This run uses the IHP SG13G2 PDK with a modified .lib file. The gates' delay, capacitance and power values were changed, so the results differ from those of the original IHP SG13G2. The other PDK files (.lef, .gds, wire RC) are unchanged.

`src/rtl/st_arb_pkg.sv`:
```
// Shared types, header layout and helpers for the HPS-bound return-stream arbiter.
package st_arb_pkg;

  typedef enum logic [1:0] {
    IDLE,
    HEADER,
    BURST
  } state_t;

  localparam logic [7:0] HDR_SYNC     = 8'hA5;
  localparam int         HDR_SYNC_LSB = 24;
  localparam int         HDR_ID_LSB   = 20;
  localparam int         HDR_LEN_LSB  = 0;

  function automatic logic [15:0] min_len(input logic [31:0] level, input logic [31:0] max_burst);
    if (level < max_burst) return level[15:0];
    return max_burst[15:0];
  endfunction

  // Header word: sync byte, source id, a zero nibble, then the burst length.
  function automatic logic [31:0] make_header(input logic [3:0] id, input logic [15:0] len);
    logic [31:0] h;
    h = '0;
    h[HDR_SYNC_LSB +: 8] = HDR_SYNC;
    h[HDR_ID_LSB +: 4]   = id;
    h[HDR_LEN_LSB +: 16] = len;
    return h;
  endfunction

endpackage

```
`src/rtl/rr_pick.sv`:
```
// Combinational round-robin search: first eligible requester at or after ptr, wrapping.
module rr_pick #(
  parameter int N_SRC = 2
) (
  input  logic [N_SRC-1:0] eligible,
  input  logic [3:0]       ptr,
  output logic [3:0]       pick,
  output logic             any
);

  logic [15:0] elig_pad;
  logic [4:0]  idx;

  always_comb begin
    elig_pad = 16'(eligible);
    pick     = '0;
    any      = 1'b0;
    idx      = '0;
    for (int k = 0; k < N_SRC; k++) begin
      idx = {1'b0, ptr} + 5'(k);
      if (idx >= 5'(N_SRC)) idx = idx - 5'(N_SRC);
      if (!any && elig_pad[idx[3:0]]) begin
        any  = 1'b1;
        pick = idx[3:0];
      end
    end
  end

endmodule

```
`src/rtl/st_h2f_return_arbiter.sv`:
```
// Round-robin burst arbiter: one header word then a bounded payload burst per grant,
// sharing the single HPS-bound Avalon-ST sink among N_SRC producers.
module st_h2f_return_arbiter
  import st_arb_pkg::*;
#(
  parameter int N_SRC     = 2,
  parameter int LEVEL_W   = 10,
  parameter int MAX_BURST = 64
) (
  input  logic                     clk_100_clk,
  input  logic                     reset_reset,
  input  logic                     enable,
  input  logic [32*N_SRC-1:0]      src_data,
  input  logic [N_SRC-1:0]         src_valid,
  output logic [N_SRC-1:0]         src_ready,
  input  logic [LEVEL_W*N_SRC-1:0] src_level,
  output logic [31:0]              out_data,
  output logic                     out_valid,
  input  logic                     out_ready,
  output logic                     busy,
  output logic [3:0]               grant_id,
  output logic [31:0]              burst_count
);

  state_t             state;
  logic [3:0]         rr_ptr;
  logic [15:0]        len;
  logic [15:0]        remaining;
  logic [31:0]        header;
  logic [N_SRC-1:0]   eligible;
  logic [3:0]         pick;
  logic               pick_any;
  logic [LEVEL_W-1:0] pick_level;
  logic [15:0]        next_len;
  logic [N_SRC-1:0]   grant_sel;
  logic               grant_valid;
  logic [31:0]        grant_data;
  logic               beat;

  always_comb begin
    eligible   = '0;
    pick_level = '0;
    grant_sel  = '0;
    grant_valid = 1'b0;
    grant_data = '0;
    for (int i = 0; i < N_SRC; i++) begin
      eligible[i] = |src_level[LEVEL_W*i +: LEVEL_W];
      if (pick == 4'(i)) pick_level = src_level[LEVEL_W*i +: LEVEL_W];
      if (grant_id == 4'(i)) begin
        grant_sel[i] = 1'b1;
        grant_valid  = src_valid[i];
        grant_data   = src_data[32*i +: 32];
      end
    end
  end

  rr_pick #(
    .N_SRC(N_SRC)
  ) u_rr_pick (
    .eligible(eligible),
    .ptr     (rr_ptr),
    .pick    (pick),
    .any     (pick_any)
  );

  assign next_len = min_len(32'(pick_level), 32'(MAX_BURST));
  assign beat     = (state == BURST) && grant_valid && out_ready;
  assign busy     = (state != IDLE);

  // Length is latched at grant time so level changes mid-burst cannot disturb it.
  always_ff @(posedge clk_100_clk) begin
    if (reset_reset) begin
      state       <= IDLE;
      rr_ptr      <= '0;
      grant_id    <= '0;
      len         <= '0;
      remaining   <= '0;
      header      <= '0;
      burst_count <= '0;
    end else begin
      unique case (state)
        IDLE: begin
          if (enable && pick_any) begin
            grant_id <= pick;
            len      <= next_len;
            header   <= make_header(pick, next_len);
            state    <= HEADER;
          end
        end
        HEADER: begin
          if (out_ready) begin
            remaining <= len;
            state     <= BURST;
          end
        end
        BURST: begin
          if (beat) begin
            remaining <= remaining - 16'd1;
            if (remaining == 16'd1) begin
              state       <= IDLE;
              rr_ptr      <= (grant_id == 4'(N_SRC - 1)) ? 4'd0 : grant_id + 4'd1;
              burst_count <= burst_count + 32'd1;
            end
          end
        end
        default: state <= IDLE;
      endcase
    end
  end

  // Payload is forwarded straight through so a stalled source simply holds the sink.
  always_comb begin
    out_valid = 1'b0;
    out_data  = '0;
    src_ready = '0;
    unique case (state)
      HEADER: begin
        out_valid = 1'b1;
        out_data  = header;
      end
      BURST: begin
        out_valid = grant_valid;
        out_data  = grant_data;
        src_ready = grant_sel & {N_SRC{out_ready}};
      end
      default: ;
    endcase
  end

endmodule
```
`config.mk`:
```
export PLATFORM = ihp-sg13g2
export DESIGN_NAME = st_h2f_return_arbiter
export DESIGN_NICKNAME = d
export VERILOG_FILES = /design/src/rtl/st_arb_pkg.sv /design/src/rtl/rr_pick.sv /design/src/rtl/st_h2f_return_arbiter.sv
export SDC_FILE = /design/constraint.sdc
export NUM_CORES = 1
export LEC_CHECK = 0
export ABC_AREA = 1
export CAP_MARGIN = 20
export CORE_MARGIN = 20
export CORE_UTILIZATION = 30
export CTS_CLUSTER_SIZE = 5
export DETAILED_ROUTE_END_ITERATION = 16
export DONT_BUFFER_PORTS = 1
export LIB_FILES = /design/modified/sg13g2_stdcell_typ_1p20V_25C.lib
export PLACE_DENSITY = 0.48
export SETUP_SLACK_MARGIN = 0.3
export SLEW_MARGIN = 25
export SYNTH_ARGS = -nofsm -noshare
export SYNTH_HDL_FRONTEND = slang
export SYNTH_SLANG_ARGS = --single-unit
```
`constraint.sdc`:
```
create_clock -name clk_100_clk -period 4 [get_ports clk_100_clk]
set_input_delay 0.4 -clock clk_100_clk [delete_from_list [all_inputs] [get_ports clk_100_clk]]
set_output_delay 0.4 -clock clk_100_clk [all_outputs]
set_load 0.05 [all_outputs]
```
`ihp-sg13g2_excerpts/config.mk`:
```
# From ihp-sg13g2/config.mk (excerpt)
# The design's config.mk overrides what is set with ?=.
export DONT_USE_CELLS += \
sg13g2_lgcp_1 \
sg13g2_sighold \
sg13g2_slgcp_1 \
sg13g2_dfrbp_2
export IO_PLACER_V ?= Metal2
export IO_PLACER_H ?= Metal3
export CORE_MARGIN ?= 17.5
export PLACE_DENSITY ?= 0.65
export MIN_ROUTING_LAYER    ?= Metal2
export MAX_ROUTING_LAYER    ?= Metal5
```
`ihp-sg13g2_excerpts/tech.lef`:
```
# From ihp-sg13g2/lef/sg13g2_tech.lef (excerpt)
LAYER Metal2
  TYPE ROUTING ;
  DIRECTION VERTICAL ;
  PITCH 0.48 ;
  WIDTH 0.20 ;
END Metal2
LAYER Metal3
  TYPE ROUTING ;
  DIRECTION HORIZONTAL ;
  PITCH 0.42 ;
  WIDTH 0.20 ;
END Metal3
LAYER Metal4
  TYPE ROUTING ;
  DIRECTION VERTICAL ;
  PITCH 0.48 ;
  WIDTH 0.20 ;
END Metal4
LAYER Metal5
  TYPE ROUTING ;
  DIRECTION HORIZONTAL ;
  PITCH 0.42 ;
  WIDTH 0.20 ;
END Metal5
# From ihp-sg13g2/lef/sg13g2_stdcell.lef (excerpt)
SITE CoreSite
  CLASS CORE ;
  SIZE 0.48 BY 3.78 ;
END CoreSite
```
`ihp-sg13g2_excerpts/setRC.tcl`:
```
# From ihp-sg13g2/setRC.tcl (excerpt)
# kohm/um and pF/um, for estimates until the routed wires are extracted.
set_layer_rc -layer Metal2 -resistance 2.53519E-03 -capacitance 1.69121E-04
set_layer_rc -layer Metal3 -resistance 1.54329E-03 -capacitance 1.82832E-04
set_layer_rc -layer Metal4 -resistance 6.31424E-04 -capacitance 1.66454E-04
set_layer_rc -layer Metal5 -resistance 6.84051E-04 -capacitance 8.57431E-05
set_wire_rc -signal -resistance 2.07259E-03 -capacitance 1.73072E-04
set_wire_rc -clock -resistance 2.48603E-03 -capacitance 1.44812E-04
```
`ihp-sg13g2_excerpts/modified/cells.lib`:
```
/* modified .lib (not the original values) */
/* Excerpt of the modified library that the flow read. Cells: for some kinds of gate, the type with
   the most instances after synthesis of the first run. It also covers part of the worst setup path
   after layout of the first run. Some of that path's arcs have their delay table, with only the
   index points near the path's slews and loads. Further tables are examples, with their first few
   index points only. Everything else is left out. */
/* /design/modified/sg13g2_stdcell_typ_1p20V_25C.lib (modified) */
library (sg13g2_stdcell_typ_1p20V_25C) {
  delay_model : table_lookup;
  capacitive_load_unit (1,pf);
  leakage_power_unit : "1pW";
  time_unit : "1ns";
  voltage_unit : "1V";
  nom_voltage : 1.2;
  power_lut_template (POWER_7x7ds1) {
    variable_1 : input_transition_time;
    variable_2 : total_output_net_capacitance;
  }
  lu_table_template (TIMING_DELAY_7x7ds1) {
    variable_1 : input_net_transition;
    variable_2 : total_output_net_capacitance;
  }
  power_lut_template (passive_POWER_7x1ds1) {
    variable_1 : input_transition_time;
  }
  cell (sg13g2_a21oi_1) {
    area : 9.072;
    cell_leakage_power : 187.742;
    pin (Y) {
      direction : "output";
      function : "!((A1*A2)+B1)";
      max_capacitance : 0.3;
      timing () {
        related_pin : "A1";
        timing_sense : negative_unate;
        timing_type : combinational;
        cell_rise (TIMING_DELAY_7x7ds1) {
          index_1 ("0.0186, 0.0966");
          index_2 ("0.001, 0.0234");
          values ( \
            "0.0539467, 0.205508", \
            "0.083545, 0.242836" \
          );
        }
      }
      internal_power () {
        related_pin : "B1";
        rise_power (POWER_7x7ds1) {
          index_1 ("0.0186, 0.0966");
          index_2 ("0.001, 0.0234");
          values ( \
            "0.00348355, 0.00417859", \
            "0.00339122, 0.00379202" \
          );
        }
      }
    }
    pin (A1) {
      direction : "input";
      capacitance : 0.00274267;
    }
    pin (A2) {
      direction : "input";
      capacitance : 0.00277504;
    }
    pin (B1) {
      direction : "input";
      capacitance : 0.00261924;
    }
  }
  cell (sg13g2_and3_1) {
    area : 12.7008;
    cell_leakage_power : 313.857;
    pin (X) {
      direction : "output";
      function : "(A*B*C)";
      max_capacitance : 0.3;
      timing () {
        related_pin : "A";
        timing_sense : positive_unate;
        timing_type : combinational;
        cell_rise (TIMING_DELAY_7x7ds1) {
          index_1 ("0.0186, 0.0966, 0.174");
          index_2 ("0.001, 0.0234, 0.039");
          values ( \
            "0.0836074, 0.153922, 0.194808", \
            "0.113181, 0.183971, 0.225124", \
            "0.13471, 0.206927, 0.248101" \
          );
        }
      }
    }
    pin (A) {
      direction : "input";
      capacitance : 0.00263715;
    }
    pin (B) {
      direction : "input";
      capacitance : 0.00261499;
    }
    pin (C) {
      direction : "input";
      capacitance : 0.00262338;
    }
  }
  cell (sg13g2_buf_1) {
    area : 7.2576;
    cell_leakage_power : 212.912;
    pin (X) {
      direction : "output";
      function : "A";
      max_capacitance : 0.3;
      timing () {
        related_pin : "A";
        timing_sense : positive_unate;
        timing_type : combinational;
        cell_rise (TIMING_DELAY_7x7ds1) {
          index_1 ("0.0186, 0.0966");
          index_2 ("0.001, 0.0234, 0.039");
          values ( \
            "0.0670962, 0.155675, 0.214503", \
            "0.112015, 0.201458, 0.260381" \
          );
        }
      }
    }
    pin (A) {
      direction : "input";
      capacitance : 0.00199178;
    }
  }
  cell (sg13g2_dfrbpq_1) {
    area : 48.9888;
    cell_leakage_power : 689.197;
    pin (Q) {
      direction : "output";
      function : "IQ";
      max_capacitance : 0.3;
      timing () {
        related_pin : "CLK";
        timing_sense : non_unate;
        timing_type : rising_edge;
        cell_rise (TIMING_DELAY_7x7ds1) {
          index_1 ("0.0186, 0.0966");
          index_2 ("0.039, 0.0648, 0.108");
          values ( \
            "0.349631, 0.444499, 0.602295", \
            "0.400137, 0.494533, 0.652432" \
          );
        }
      }
    }
    pin (CLK) {
      direction : "input";
      capacitance : 0.00240962;
      internal_power () {
        rise_power (passive_POWER_7x1ds1) {
          index_1 ("0.0186, 0.0966, 0.174");
          values ( \
            "0.0198842, 0.0191889, 0.0192364" \
          );
        }
      }
    }
    pin (D) {
      direction : "input";
      capacitance : 0.00123507;
    }
    pin (RESET_B) {
      direction : "input";
      capacitance : 0.00442539;
    }
    ff (IQ,IQN) {
      clear : "RESET_B'";
      clocked_on : "CLK";
      next_state : "D";
    }
  }
  cell (sg13g2_inv_1) {
    area : 5.4432;
    cell_leakage_power : 187.12;
    pin (Y) {
      direction : "output";
      function : "!(A)";
      max_capacitance : 0.3;
    }
    pin (A) {
      direction : "input";
      capacitance : 0.0025807;
    }
  }
  cell (sg13g2_inv_2) {
    area : 7.2576;
    pin (Y) {
      direction : "output";
      function : "!(A)";
      max_capacitance : 0.6;
      timing () {
        related_pin : "A";
        timing_sense : negative_unate;
        timing_type : combinational;
        cell_rise (TIMING_DELAY_7x7ds1) {
          index_1 ("0.3294, 0.6408, 1.263");
          index_2 ("0.001, 0.0468");
          values ( \
            "0.055017, 0.231175", \
            "0.0662319, 0.312893", \
            "0.0771235, 0.418529" \
          );
        }
      }
    }
    pin (A) {
      direction : "input";
      capacitance : 0.00510739;
    }
  }
  cell (sg13g2_nand2_1) {
    area : 7.2576;
    cell_leakage_power : 181.178;
    pin (Y) {
      direction : "output";
      function : "!(A*B)";
      max_capacitance : 0.3;
      timing () {
        related_pin : "B";
        timing_sense : negative_unate;
        timing_type : combinational;
        cell_fall (TIMING_DELAY_7x7ds1) {
          index_1 ("0.174, 0.3294, 0.6408, 1.263");
          index_2 ("0.001, 0.0234");
          values ( \
            "0.087286, 0.231704", \
            "0.108953, 0.292151", \
            "0.137735, 0.386208", \
            "0.178635, 0.525273" \
          );
        }
      }
    }
    pin (A) {
      direction : "input";
      capacitance : 0.00308795;
    }
    pin (B) {
      direction : "input";
      capacitance : 0.00318659;
    }
  }
  cell (sg13g2_nand2b_1) {
    area : 9.072;
    pin (Y) {
      direction : "output";
      function : "!(!A_N*B)";
      max_capacitance : 0.3;
      timing () {
        related_pin : "B";
        timing_sense : negative_unate;
        timing_type : combinational;
        cell_fall (TIMING_DELAY_7x7ds1) {
          index_1 ("0.0186, 0.0966, 0.174, 0.3294");
          index_2 ("0.001, 0.0234, 0.039");
          values ( \
            "0.0446694, 0.156357, 0.231825", \
            "0.0721795, 0.1982, 0.274759", \
            "0.0890026, 0.234621, 0.314995", \
            "0.110929, 0.294729, 0.384953" \
          );
        }
      }
    }
    pin (A_N) {
      direction : "input";
      capacitance : 0.00239913;
    }
    pin (B) {
      direction : "input";
      capacitance : 0.00323715;
    }
  }
  cell (sg13g2_nand4_1) {
    area : 10.8864;
    pin (Y) {
      direction : "output";
      function : "!(A*B*C*D)";
      max_capacitance : 0.3;
      timing () {
        related_pin : "D";
        timing_sense : negative_unate;
        timing_type : combinational;
        cell_fall (TIMING_DELAY_7x7ds1) {
          index_1 ("0.0186, 0.0966");
          index_2 ("0.001, 0.0234, 0.039");
          values ( \
            "0.0978884, 0.30785, 0.452458", \
            "0.128377, 0.342182, 0.487216" \
          );
        }
      }
    }
    pin (A) {
      direction : "input";
      capacitance : 0.003072;
    }
    pin (B) {
      direction : "input";
      capacitance : 0.00322106;
    }
    pin (C) {
      direction : "input";
      capacitance : 0.0032411;
    }
    pin (D) {
      direction : "input";
      capacitance : 0.00320929;
    }
  }
  cell (sg13g2_nor2_1) {
    area : 7.2576;
    cell_leakage_power : 213.943;
    pin (Y) {
      direction : "output";
      function : "!(A+B)";
      max_capacitance : 0.3;
      timing () {
        related_pin : "B";
        timing_sense : negative_unate;
        timing_type : combinational;
        cell_fall (TIMING_DELAY_7x7ds1) {
          index_1 ("0.0186, 0.0966");
          index_2 ("0.001, 0.0234");
          values ( \
            "0.027204, 0.0914383", \
            "0.0535637, 0.148528" \
          );
        }
      }
    }
    pin (A) {
      direction : "input";
      capacitance : 0.00325353;
    }
    pin (B) {
      direction : "input";
      capacitance : 0.00312339;
    }
  }
  cell (sg13g2_o21ai_1) {
    area : 9.072;
    cell_leakage_power : 200.091;
    pin (Y) {
      direction : "output";
      function : "!((A1+A2)*B1)";
      max_capacitance : 0.3;
      timing () {
        related_pin : "A1";
        timing_sense : negative_unate;
        timing_type : combinational;
        cell_rise (TIMING_DELAY_7x7ds1) {
          index_1 ("0.0186, 0.0966, 0.174");
          index_2 ("0.001, 0.0234, 0.039");
          values ( \
            "0.0594889, 0.199028, 0.294576", \
            "0.08486, 0.227868, 0.323668", \
            "0.101357, 0.252551, 0.348701" \
          );
        }
      }
      internal_power () {
        related_pin : "B1";
        rise_power (POWER_7x7ds1) {
          index_1 ("0.0186, 0.0966");
          index_2 ("0.001, 0.0234");
          values ( \
            "0.00201958, 0.00263202", \
            "0.00183669, 0.00235055" \
          );
        }
      }
    }
    pin (A1) {
      direction : "input";
      capacitance : 0.00293325;
    }
    pin (A2) {
      direction : "input";
      capacitance : 0.00290632;
    }
    pin (B1) {
      direction : "input";
      capacitance : 0.00279238;
    }
  }
  cell (sg13g2_or4_1) {
    area : 14.5152;
    cell_leakage_power : 210.985;
    pin (X) {
      direction : "output";
      function : "(A+B+C+D)";
      max_capacitance : 0.3;
      timing () {
        related_pin : "A";
        timing_sense : positive_unate;
        timing_type : combinational;
        cell_rise (TIMING_DELAY_7x7ds1) {
          index_1 ("0.0186, 0.0966");
          index_2 ("0.001, 0.0234, 0.039");
          values ( \
            "0.068901, 0.139935, 0.185004", \
            "0.112843, 0.18372, 0.228804" \
          );
        }
      }
    }
    pin (A) {
      direction : "input";
      capacitance : 0.00245846;
    }
    pin (B) {
      direction : "input";
      capacitance : 0.00237229;
    }
    pin (C) {
      direction : "input";
      capacitance : 0.00234117;
    }
    pin (D) {
      direction : "input";
      capacitance : 0.00226318;
    }
  }
  cell (sg13g2_tiehi) {
    area : 7.2576;
    cell_leakage_power : 110.906;
    pin (L_HI) {
      direction : "output";
      function : "1";
    }
  }
  cell (sg13g2_xnor2_1) {
    area : 14.5152;
    cell_leakage_power : 453.807;
    pin (Y) {
      direction : "output";
      function : "!(A^B)";
      max_capacitance : 0.3;
      timing () {
        related_pin : "A";
        timing_sense : non_unate;
        timing_type : combinational;
        cell_rise (TIMING_DELAY_7x7ds1) {
          index_1 ("0.0186, 0.0966, 0.174");
          index_2 ("0.001, 0.0234");
          values ( \
            "0.0674512, 0.231155", \
            "0.101603, 0.271043", \
            "0.122819, 0.305495" \
          );
        }
      }
    }
    pin (A) {
      direction : "input";
      capacitance : 0.0047223;
    }
    pin (B) {
      direction : "input";
      capacitance : 0.00427418;
    }
  }
}
```
(results with the modified .lib)
# == Word-level counts from Yosys, hierarchy flattened ==
# Index checks and enable logic that the tools add are counted.
# op_classes
mux,33
n_eq_ne,9
add_sub_neg,6
reduce_logical,16
bitwise_logic,1
div_mod_pow,0
order_cmp,5
shifts,0
n_mul,0
# ops
op,n
$mux W16,4
$mux W32,2
$pmux W32 S2,1
$add A32 B1 Y32 const B,1
$pmux W16 S2,1
$mux W10,2
$mux W4,5
$reduce_or A10 Y1,2
$eq A16 B1 Y1 const B,1
$sub A16 B1 Y16 const B,1
$lt A10 B7 Y1 const B,1
$lt A4 B5 Y1 const B,2
$mux W2,5
$mux W1,9
$bmux W1 S4,2
$eq A4 B1 Y1 const B,2
$logic_not A4 Y1,2
$sub A4 B2 Y4 const B,2
$ne A2 B2 Y1 const B,3
$pmux W2 S3,1
$reduce_and A3 Y1,2
$add A4 B1 Y5 const B,1
$ge A5 B2 Y1 const B,1
$add A4 B1 Y4 const B,1
other kinds (12),16
# word_totals
inputBits,90
memories,0
ff_bits,95
romBits,0
out_inout_bits,72
latchBits,0
elab_cells,77
mem_bits_rw,0

# == Longest topological paths before layout ==
# Gate-level depths: netlist of the first run.
# depth
word_depth,14
mapped_depth,15
depth_no_buf,14

# == By module ==
# A second synthesis of the first run with hierarchy kept.
# hier_totals
cells_unflattened,591
area_unflattened_um2,7518.8
# modules_own_cells
mod,instances,area_each_um2,cells_each
st_h2f_return_arbiter,1,7391.8,575
rr_pick,1,127.0,16

# == Worst setup path after synthesis of the first run ==
# No wires, ideal clock.
# synth_timing
path_kind,flip-flop to flip-flop
start,register burst_count[9]
end,register burst_count[29]
stages_incl_launch_ff,15
synth_period_minus_slack_ns,2.213
arrival_time_ns,2.048
setup_ns,0.164
setup_slack_ns,1.787
cell_sequence,dfrbpq_1 nand2_1 nor3_1 nand2_1 nor2_1 nand4_1 nor2b_2 nand4_1 nor2b_2 nand4_1 buf_4 inv_2 nand2b_1 nand2_1 nor2_1
# synth_via
elab_chain_len,1
# synth_rtl
item,line_no,source
"start, declared",st_h2f_return_arbiter.sv:22,output logic [31:0] burst_count
"start signal, assigned",st_h2f_return_arbiter.sv:102,burst_count <= burst_count + 32'd1;
$add A32 B1 Y32,st_h2f_return_arbiter.sv:102,
# No other way between the ends.
# A chain may end at the register's enable or synchronous reset.

# == Worst setup path in the final report of the first run ==
# Ends and elaborated chain as after synthesis.

# == Cells and area after synthesis of the first run, for the excerpt's cell types ==
# synth_cells_by_type
lib_cell,n,total_area_um2
inv_1,91,495.3
o21ai_1,79,716.7
nand2_1,72,522.5
a21oi_1,70,635.0
dfrbpq_1,62,3037.3
nor2_1,57,413.7
buf_1,24,174.2
nand2b_1,13,117.9
and3_1,10,127.0
nand4_1,8,87.1
xnor2_1,2,29.0
or4_1,1,14.5
inv_2,1,7.3
tiehi,1,7.3
types not in the excerpt (17),59,649.4
all cells,550,7034.3

# == Worst setup path after layout of the first run, arc by arc ==
# Loads are pin plus wire capacitance. Wire resistance can move a delay away from a plain table lookup.
# layout_launch
path_kind,flip-flop to flip-flop
launch_clk_at_ns,0.3778
# layout_arcs
lib_cell,arc,edge_in_out,input_wire_delay_ns,input_slew_ns,fanout,output_load_pF,arc_delay_ns
dfrbpq_1,CLK to Q,rise to rise,0.0000,0.0365,5,0.0699,0.4733
nand2_1,B to Y,rise to fall,0.0007,0.3777,1,0.0045,0.1436
nor3_1,C to Y,fall to rise,0.0000,0.1005,2,0.0080,0.1796
nand2_1,A to Y,rise to fall,0.0001,0.1754,2,0.0087,0.1328
nor2_1,B to Y,fall to rise,0.0001,0.0999,1,0.0050,0.1054
nand4_1,D to Y,rise to fall,0.0001,0.0893,2,0.0118,0.2281
nor2b_2,A to Y,fall to rise,0.0001,0.2355,3,0.0119,0.1399
nand4_1,A to Y,rise to fall,0.0001,0.1181,4,0.0202,0.2966
nor2b_2,A to Y,fall to rise,0.0002,0.3434,2,0.0070,0.1310
nand4_1,A to Y,rise to fall,0.0000,0.1133,7,0.0301,0.3883
inv_2,A to Y,fall to rise,0.0006,0.4434,3,0.0136,0.1146
nand2b_1,B to Y,rise to fall,0.0002,0.1022,2,0.0084,0.1154
nand2_1,A to Y,fall to rise,0.0000,0.0794,1,0.0041,0.0592
nor2_1,B to Y,rise to fall,0.0000,0.0629,1,0.0020,0.0457
# layout_capture
arrival_time_ns,2.9336
required_time_ns,4.2331
setup_slack_ns,1.2995

(results with the modified .lib)
==> reports/metrics.yaml, run 1 <==
wl_um: 16100
globalRouteTotalUtil_pct: 5.77
syn2layout_area_growth_pct: 16.0
start_util_pct: 31.3
drtIter0Drc: 141
fin_nets: 716
cts_setup_buffers: 0
regArea_um2: 3040
ant_nets: 0
cts-root-buf: "buf_8"
cts_made_buffers: 17
yosys.area_share.simple_pct: 24.6
place_ws_ns: 1.26
final_common_cell: "inv_1"
ys_top_cells_by_area: "dfrbpq_1, o21ai_1, a21oi_1, nand2_1, inv_1"
critical_path_class: "register to register"
routed_via_density: 5.60
holdBufCountCts: 0
syn_area_um2: 7030
violations: "max-fanout violations"
num_rows: 39
slew_violations: 0
diodes: 0
synth_compound_area_share_pct: 20.5
yosysSeqAreaShare_pct: 43.2
finalInstanceArea_um2: 8160
fin_skew_ns: 0.0226
crit_path_end_kind: "register"
grt_pass1_vias: 3557
clkSlewWorstSetupHoldPaths_ns: 0.04
synth_xor_area_share_pct: 0.619
drv_fanout: 1
synth_top_area_share_pct: 43.2
yosysWarnings: 1
clock_sinks: 62
fmax_mhz: 370
cap_violations: 0
grt_pass1_wl_um: 24100
setup_ws_ns: 1.30
place_inst: 607
placed_cell_area_um2: 7400
cts.repair.resized: 0
grt_max_degree: 28
cts_max_level: 4
cp_max_fo: 7
nFillCells: 1506
syn_inst: 550
rsz0062_at_grt: "false"
finalHoldViolCount: 0
layout_common_cells: "inv_1, o21ai_1, nand2_1, a21oi_1"
overflow: 0
io_pins: 162
post_drt_wl_per_cell_um: 25.8
die_h_um: 193
n_tap_cell: 0
core_area_um2: 22500
drive_gt1_share_pct: 4.15
fin_crit_ns: 2.70
p_leak_nw: 1750
fin_crit_sh_pct: 67.5
dr.pass1.iters: 4
synth_comb_area_leader: "simple AND/OR/NAND/NOR gates"
clk_latency_ns: 0.40
required_ns: 4.23
finalSetupTns_ns: 0
place_hpwl_um: 13300
ys_seq_elements: 62
worst_pin_slew_ns: 0.605
fp.dieArea_um2: 37300
post-route-util_pct: 36.3
yosysTopAreaCell: "dfrbpq_1"
synth.distinct_cells: 31
relSlewSlack_pct: 75.9
vdd_drop_max_v: 0.00420
dieWidth_um: 193
cts_tree: "done"
layout.cells.non_filler: 626
status: "finished with violations"
cp.arrival_ns: 2.93
numPortBuffers: 0
p_per_area_nw_per_um2: 330
synthMuxAreaShare_pct: 0
syn-mean-instance-area_um2: 12.8
place_congestion: 0.500
antenna_found_initial: 0
clockBufferDepth: 2
finalSetupViolCount: 0
multiInputGateArea_um2: 3210
critPathLaunchType: "register"
vias: 3506
drc: 0
hold_path_class: "input port to register"
==> state kept, by name, summed over array words and instances (netlist names) <==
signal and cells:
remaining 16, grant_id 1, burst_count 32, state 2, rr_ptr 3, header 8
==> path summary, 6_finish.rpt <==
path                                startpoint              end  slack, ns  cells after the start
worst max-delay path            burst_count[9]  burst_count[29]       1.30                     13
worst min-delay path               reset_reset         state[0]       0.07                      1
worst max register to register  burst_count[9]  burst_count[29]       1.30                     13
worst min register to register       rr_ptr[3]        rr_ptr[3]       0.36                      2
==> critical path, cell delays in order, from the launching register on <==
cell      delay [ns]
dfrbpq_1        0.47
nand2_1         0.14
nor3_1          0.18
nand2_1         0.13
nor2_1          0.11
nand4_1         0.23
nor2b_2         0.14
nand4_1         0.30
nor2b_2         0.13
nand4_1         0.39
inv_2           0.11
nand2b_1        0.12
nand2_1         0.06
nor2_1          0.05
==> cell usage after synthesis (all sizes together) <==
| cell type | number |
|---|---|
| o21ai | 79 |
| a21o | 1 |
| and3 | 10 |
| nor4 | 8 |
| tielo | 1 |
| buf | 29 |
| a21oi | 70 |
| and2 | 2 |
| nor3 | 7 |
| a221oi | 3 |
| inv | 93 |
| nand2 | 72 |
| nand3 | 15 |
| or4 | 1 |
| tiehi | 1 |
| xnor2 | 2 |
| dfrbpq | 62 |
| nor2 | 59 |
| xor2 | 1 |
| a22oi | 3 |
| nor2b | 10 |
| nand2b | 13 |
| nand4 | 8 |
==> per-stage QoR <==
| step | hold WS, ns | total power, W |
|---|---|---|
| after CTS | 0.0876 | 0.00271 |
| after floorplan | 0.331 | 0.00167 |
| final | 0.0738 | 0.00269 |
| after global placement | 0.353 | 0.00169 |
| after detailed placement | 0.350 | 0.00169 |
| after global routing | 0.0427 | 0.00276 |
==> cell families (layout without fill, tap and decap cells) <==
kind of cell	count (synthesis)	in the layout
AND/OR/NAND/NOR	205	205
AO/OA/AOI/OAI	156	156
buffers and inverters	122	135
flip-flops	62	62
XOR/XNOR	3	3
other	2	65
==> per-layer routing <==
metal   wire length, µm  GRT usage, %
Metal2             8690          14.0
Metal5                0             0
Metal4              124             0
Metal3             7330          9.50
==> report_power, final <==
part,internal (W),switching [W]
Clock,0.000814,0.000207
Combinational,0.0000394,0.0000947
Sequential,0.00153,0.00000567
==> area by class of cell <==
type                       count  share of cell area, %
inverter                      93                   6.29
timing repair buffer          23                   2.04
clock buffer                  17                   9.18
sequential                    62                   37.2
clock inverter                 2                  0.133
multi-input combinational    364                   39.4
tie                           65                   5.78
(Power assumes the default switching activity.)
==> run 2, diff against run 1 <==
--- a/config.mk
+++ b/config.mk
@@ -13,7 +13,7 @@
 export DETAILED_ROUTE_END_ITERATION = 16
 export DONT_BUFFER_PORTS = 1
 export LIB_FILES = /design/modified/sg13g2_stdcell_typ_1p20V_25C.lib
-export PLACE_DENSITY = 0.48
+export PLACE_DENSITY = 0.5
 export SETUP_SLACK_MARGIN = 0.3
 export SLEW_MARGIN = 25
 export SYNTH_ARGS = -nofsm -noshare
==> constraint.sdc (replaced) <==
create_clock -name clk_100_clk -period 2.4 [get_ports clk_100_clk]
set_input_delay 0.24 -clock clk_100_clk [delete_from_list [all_inputs] [get_ports clk_100_clk]]
set_output_delay 0.24 -clock clk_100_clk [all_outputs]
set_load 0.05 [all_outputs]
(results with the modified .lib)
==> run 2 against run 1 <==
Effect of this change: combinational power increased by 110%; sequential share of layout area fell by 3.9 points; global-route usage is 0.22 points higher; clock power up 75%; register-to-register slack lost 1.0 ns; largest cell class unchanged; the run still ends with max-fanout violations unresolved; hold slack worse by 0.056 ns; die area is the same; core utilization increased by 4.6 points; largest power group unchanged; setup slack lost 1.0 ns; clock skew shrank 0.017 ns; critical path depth unchanged.
==> reports/metrics.yaml, run 2 (same netlist as run 1, synthesis figures left out) <==
antenna_found_initial: 0
hold_path_class: "input port to register"
relSlewSlack_pct: 75.0
fmax_mhz: 473
slew_violations: 0
dr.pass1.iters: 4
finalSetupViolCount: 0
cts_made_buffers: 17
clkSlewWorstSetupHoldPaths_ns: 0.04
cp.arrival_ns: 2.35
cp_max_fo: 5
fin_skew_ns: 0.00570
drtIter0Drc: 107
critPathLaunchType: "register"
grt_pass1_wl_um: 25100
critical_path_class: "register to register"
worst_pin_slew_ns: 0.626
syn2layout_area_growth_pct: 30.8
drc: 0
wl_um: 16800
cts_max_level: 4
status: "finished with violations"
fin_nets: 803
clk_latency_ns: 0.39
dieWidth_um: 193
overflow: 0
top_register: "burst_count"
routed_via_density: 5.28
vias: 3834
die_h_um: 193
vdd_drop_max_v: 0.00783
numPortBuffers: 0
layout_common_cells: "inv_1, buf_1, o21ai_1, a21oi_1, nand2_1"
required_ns: 2.64
globalRouteTotalUtil_pct: 5.99
clock_sinks: 62
ant_nets: 0
grt_pass1_vias: 3783
largest_register_ffs: 32
finalSetupTns_ns: 0
io_pins: 162
nFillCells: 1474
final_common_cell: "inv_1"
num_rows: 39
fin_crit_ns: 2.11
fin_crit_sh_pct: 88.1
regArea_um2: 3070
post_drt_wl_per_cell_um: 23.2
clockBufferDepth: 2
cap_violations: 0
finalHoldViolCount: 0
crit_path_end_kind: "register"
violations: "max-fanout violations"
n_tap_cell: 0
diodes: 0
place_hpwl_um: 13800
start_util_pct: 31.3
drive_gt1_share_pct: 14.7
p_leak_nw: 1650
largestRegisters: "burst_count: 32 flops, remaining: 16 flops, header: 8 flops"
fin_total_pwr_w: 0.00463
place_congestion: 0.511
drv_fanout: 1
grt_max_degree: 27
rsz0062_at_grt: "true"
p_per_area_nw_per_um2: 503
multiInputGateArea_um2: 3290
cts-root-buf: "buf_8"
core_area_um2: 22500
fp.dieArea_um2: 37300
cts_tree: "done"
run 2: changes by cell type in the layout (fill, tap and decap cells not counted), sizes merged:
cell	previous run	this run
dlygate4sd3	0	1
buf	40	139
run 2: path summary, 6_finish.rpt:
path | startpoint | slack [ns] | end | cells past startpoint
max | state[0] | 0.29 | burst_count[28] | 13
min | reset_reset | 0.02 | burst_count[15] | 3
max reg2reg | state[0] | 0.29 | burst_count[28] | 13
min reg2reg | rr_ptr[3] | 0.36 | rr_ptr[3] | 2
run 2: repair_timing:
item	CTS	global route
setup buffers	10	12
pin swaps	2	8
hold endpoints to repair	26	0
setup endpoints to repair	18	44
hold buffers	1	0
resized for setup	10	33
run 2: final cells by class:
| type | instances | area share (%) |
|---|---|---|
| tie cells | 65 | 5.13 |
| repair buffers | 110 | 10.8 |
| clock buffers | 30 | 9.17 |
| multi-input cells | 364 | 35.8 |
| clock inverters | 2 | 0.118 |
| flip-flops and latches | 62 | 33.4 |
| inverters | 93 | 5.66 |
run 2: power breakdown:
| group | switching [W] | internal (W) |
|---|---|---|
| Clock | 0.000348 | 0.00144 |
| Combinational | 0.000173 | 0.000103 |
| Sequential | 0.00000956 | 0.00255 |
| Total | 0.000531 | 0.00409 |
run 2: critical path, stage by stage (launching register included):
cell and delay (ns):
dfrbpq_2 0.26, inv_4 0.03, nand3_1 0.13, nor2_2 0.16, and3_1 0.15, nand4_1 0.21
nor2b_2 0.12, nand4_1 0.19, nor2b_2 0.11, nand4_1 0.12, buf_2 0.19, buf_1 0.12
o21ai_1 0.07, and2_1 0.09
run 2: stage by stage:
stage / worst slack, ns / std cells / hold WS [ns] / instance area (µm²) / utilization, %
2_1_floorplan: 0.303 / 613 / 0.331 / 7510 / -
3_3_place_gp: 0.168 / 667 / 0.337 / 8020 / 35.6
3_5_place_dp: 0.0420 / 667 / 0.338 / 8020 / 35.6
4_1_cts: 0.295 / 710 / 0.00459 / 8990 / 40.0
5_1_grt: 0.112 / 726 / 0.00435 / 9200 / 40.9
6_report: 0.286 / 726 / 0.0180 / 9200 / 40.9
run 2: layer usage:
layer   routed length, µm  GRT usage, %
Metal5                  0             0
Metal4                333             0
Metal3               7960          10.0
Metal2               8530          14.3
==> run 3, diff against run 2 <==
--- a/config.mk
+++ b/config.mk
@@ -12,9 +12,12 @@
 export CTS_CLUSTER_SIZE = 5
 export DETAILED_ROUTE_END_ITERATION = 16
 export DONT_BUFFER_PORTS = 1
+export HOLD_SLACK_MARGIN = 0.03
 export LIB_FILES = /design/modified/sg13g2_stdcell_typ_1p20V_25C.lib
 export PLACE_DENSITY = 0.5
+export RECOVER_POWER = 25
 export SETUP_SLACK_MARGIN = 0.3
+export SKIP_CTS_REPAIR_TIMING = 1
 export SLEW_MARGIN = 25
 export SYNTH_ARGS = -nofsm -noshare
 export SYNTH_HDL_FRONTEND = slang
(results with the modified .lib)
==> run 3 against run 2 <==
Effect of this change: clock-buffer cell count unchanged; setup slack got worse by 0.039 ns; power about the same; die area unchanged; combinational power about the same; the flow still finishes with violations (max-fanout violations); sequential power about the same; sequential cell count unchanged; non-clock buffer count decreased by 4; global-route usage decreased by 0.056 points; fmax decreased by 1.8%; register-to-register slack got worse by 0.04 ns; cell count decreased by 0.55%.
==> reports/metrics.yaml, run 3 (same netlist as run 1, synthesis figures left out) <==
die_h_um: 193
place_congestion: 0.511
place_inst: 667
path_cells: "inv_4 -> nand3_1 -> nor2_2 -> buf_1 -> nand3_1 -> nor3_2 -> nand4_1 -> nor2_2 -> nand4_1 -> nor2b_2 -> nand4_1 -> nor2b_1"
use_metal3_pct: 9.91
clockBufferDepth: 2
routed_via_density: 5.29
rrSetupSlack_ns: 0.25
finalHoldViolCount: 0
sw_frac_of_total_pct: 11.5
dieWidth_um: 193
max_stage_delay_ns: 0.26
fin_skew_ns: 0.00561
numPortBuffers: 0
seqPwrFrac_pct: 55.4
layout_common_cells: "inv_1, o21ai_1, buf_1, a21oi_1, nand2_1"
grt_pass1_vias: 3744
start_util_pct: 31.3
regArea_um2: 3060
grt_pass1_wl_um: 24900
critPathTopFamily: "simple AND/OR/NAND/NOR gates"
fin_crit_ns: 2.15
cts_tree: "done"
p_sw_w: 0.000530
power_frac_clock_pct: 38.6
cts-root-buf: "buf_8"
syn2layout_area_growth_pct: 30.4
drc: 0
critical_path_class: "register to register"
finalSetupTns_ns: 0
n_tap_cell: 0
fin_crit_sh_pct: 89.7
critPathLaunchType: "register"
overflow: 0
crit_path_end_kind: "register"
critPathBufInv: 2
cp_max_fo: 4
fmax_mhz: 464
nFillCells: 1487
ant_nets: 0
num_rows: 39
fin_nets: 799
use_metal4_pct: 0
p_per_area_nw_per_um2: 504
status: "finished with violations"
violations: "max-fanout violations"
cts_made_buffers: 17
io_pins: 162
globalRouteTotalUtil_pct: 5.93
cpMostUsedCell: "nand4_1"
required_ns: 2.64
layout.cells.non_filler: 722
drtIter0Drc: 110
metal2_usage_pct: 14.3
largest_register_ffs: 32
antenna_found_initial: 0
vdd_drop_max_v: 0.00785
diodes: 0
hold_path_class: "input port to register"
largestRegisters: "burst_count: 32 flops, remaining: 16 flops, header: 8 flops"
core_area_um2: 22500
wl_um: 16800
relSlewSlack_pct: 71.7
p_int_w: 0.00409
comb_power_share_pct: 6.0
drv_fanout: 2
cp_slowest_cell: "dfrbpq_2"
post_drt_wl_per_cell_um: 23.3
cts_max_level: 4
drive_gt1_share_pct: 13.9
final_common_cell: "inv_1"
dr.pass1.iters: 4
place_hpwl_um: 13800
top_register: "burst_count"
multiInputGateArea_um2: 3290
vias: 3821
fin_total_pwr_w: 0.00463
clk_latency_ns: 0.39
grt_max_degree: 28
busiest_layer: "Metal2"
fp.dieArea_um2: 37300
worst_pin_slew_ns: 0.710
slew_violations: 0
rsz0062_at_grt: "true"
clock_sinks: 62
p_leak_nw: 1650
clkSlewWorstSetupHoldPaths_ns: 0.04
cp.arrival_ns: 2.39
cap_violations: 0
finalSetupViolCount: 0
==> run 3: final cells by class <==
cell class              instances  area share, %
clock buffers                  30           9.20
clock inverters                 2          0.119
inverters                      93           5.64
multi-input cells             364           35.8
flip-flops and latches         62           33.4
tie cells                      65           5.14
repair buffers                106           10.7
==> run 3: tightest hold or removal path, delay by kind of cell <==
family / cells / cell delay (ns)
compound gates: 2 / 0.10
simple gates: 2 / 0.07
==> run 3: path summary, 6_finish.rpt <==
kind | from | to | depth (start not counted)
worst min register to register | rr_ptr[3] | rr_ptr[3] | 2
worst max register to register | state[0] | burst_count[31] | 12
worst max-delay path | state[0] | burst_count[31] | 12
worst min-delay path | src_level[4] | header[4] | 4
==> run 3: stage by stage <==
step | setup WS [ns] | instance area [µm²] | hold slack (ns) | utilization, %
detailed placement | 0.0420 | 8020 | 0.338 | 35.6
finish | 0.246 | 9180 | 0.0767 | 40.8
global placement | 0.168 | 8020 | 0.337 | 35.6
global route | 0.0612 | 9180 | 0.0862 | 40.8
CTS | -0.00133 | 8880 | -0.0848 | 39.4
floorplan | 0.303 | 7510 | 0.331 | -
==> run 3: power by group through the flow <==
| stage | combinational (W) | sequential [W] | clock [W] |
|---|---|---|---|
| finish | 0.000277 | 0.00256 | 0.00179 |
| global route | 0.000304 | 0.00256 | 0.00187 |
| CTS | 0.000258 | 0.00256 | 0.00182 |
| detailed placement | 0.000257 | 0.00259 | 0 |
| global placement | 0.000254 | 0.00259 | 0 |
| floorplan | 0.000196 | 0.00259 | 0 |
==> run 3: metal layers <==
layer / routed length, µm / up-vias
Metal5: 0 / -
Metal4: 212 / 0
Metal3: 7960 / 40
Metal2: 8660 / 1678
Metal1: - / 2103
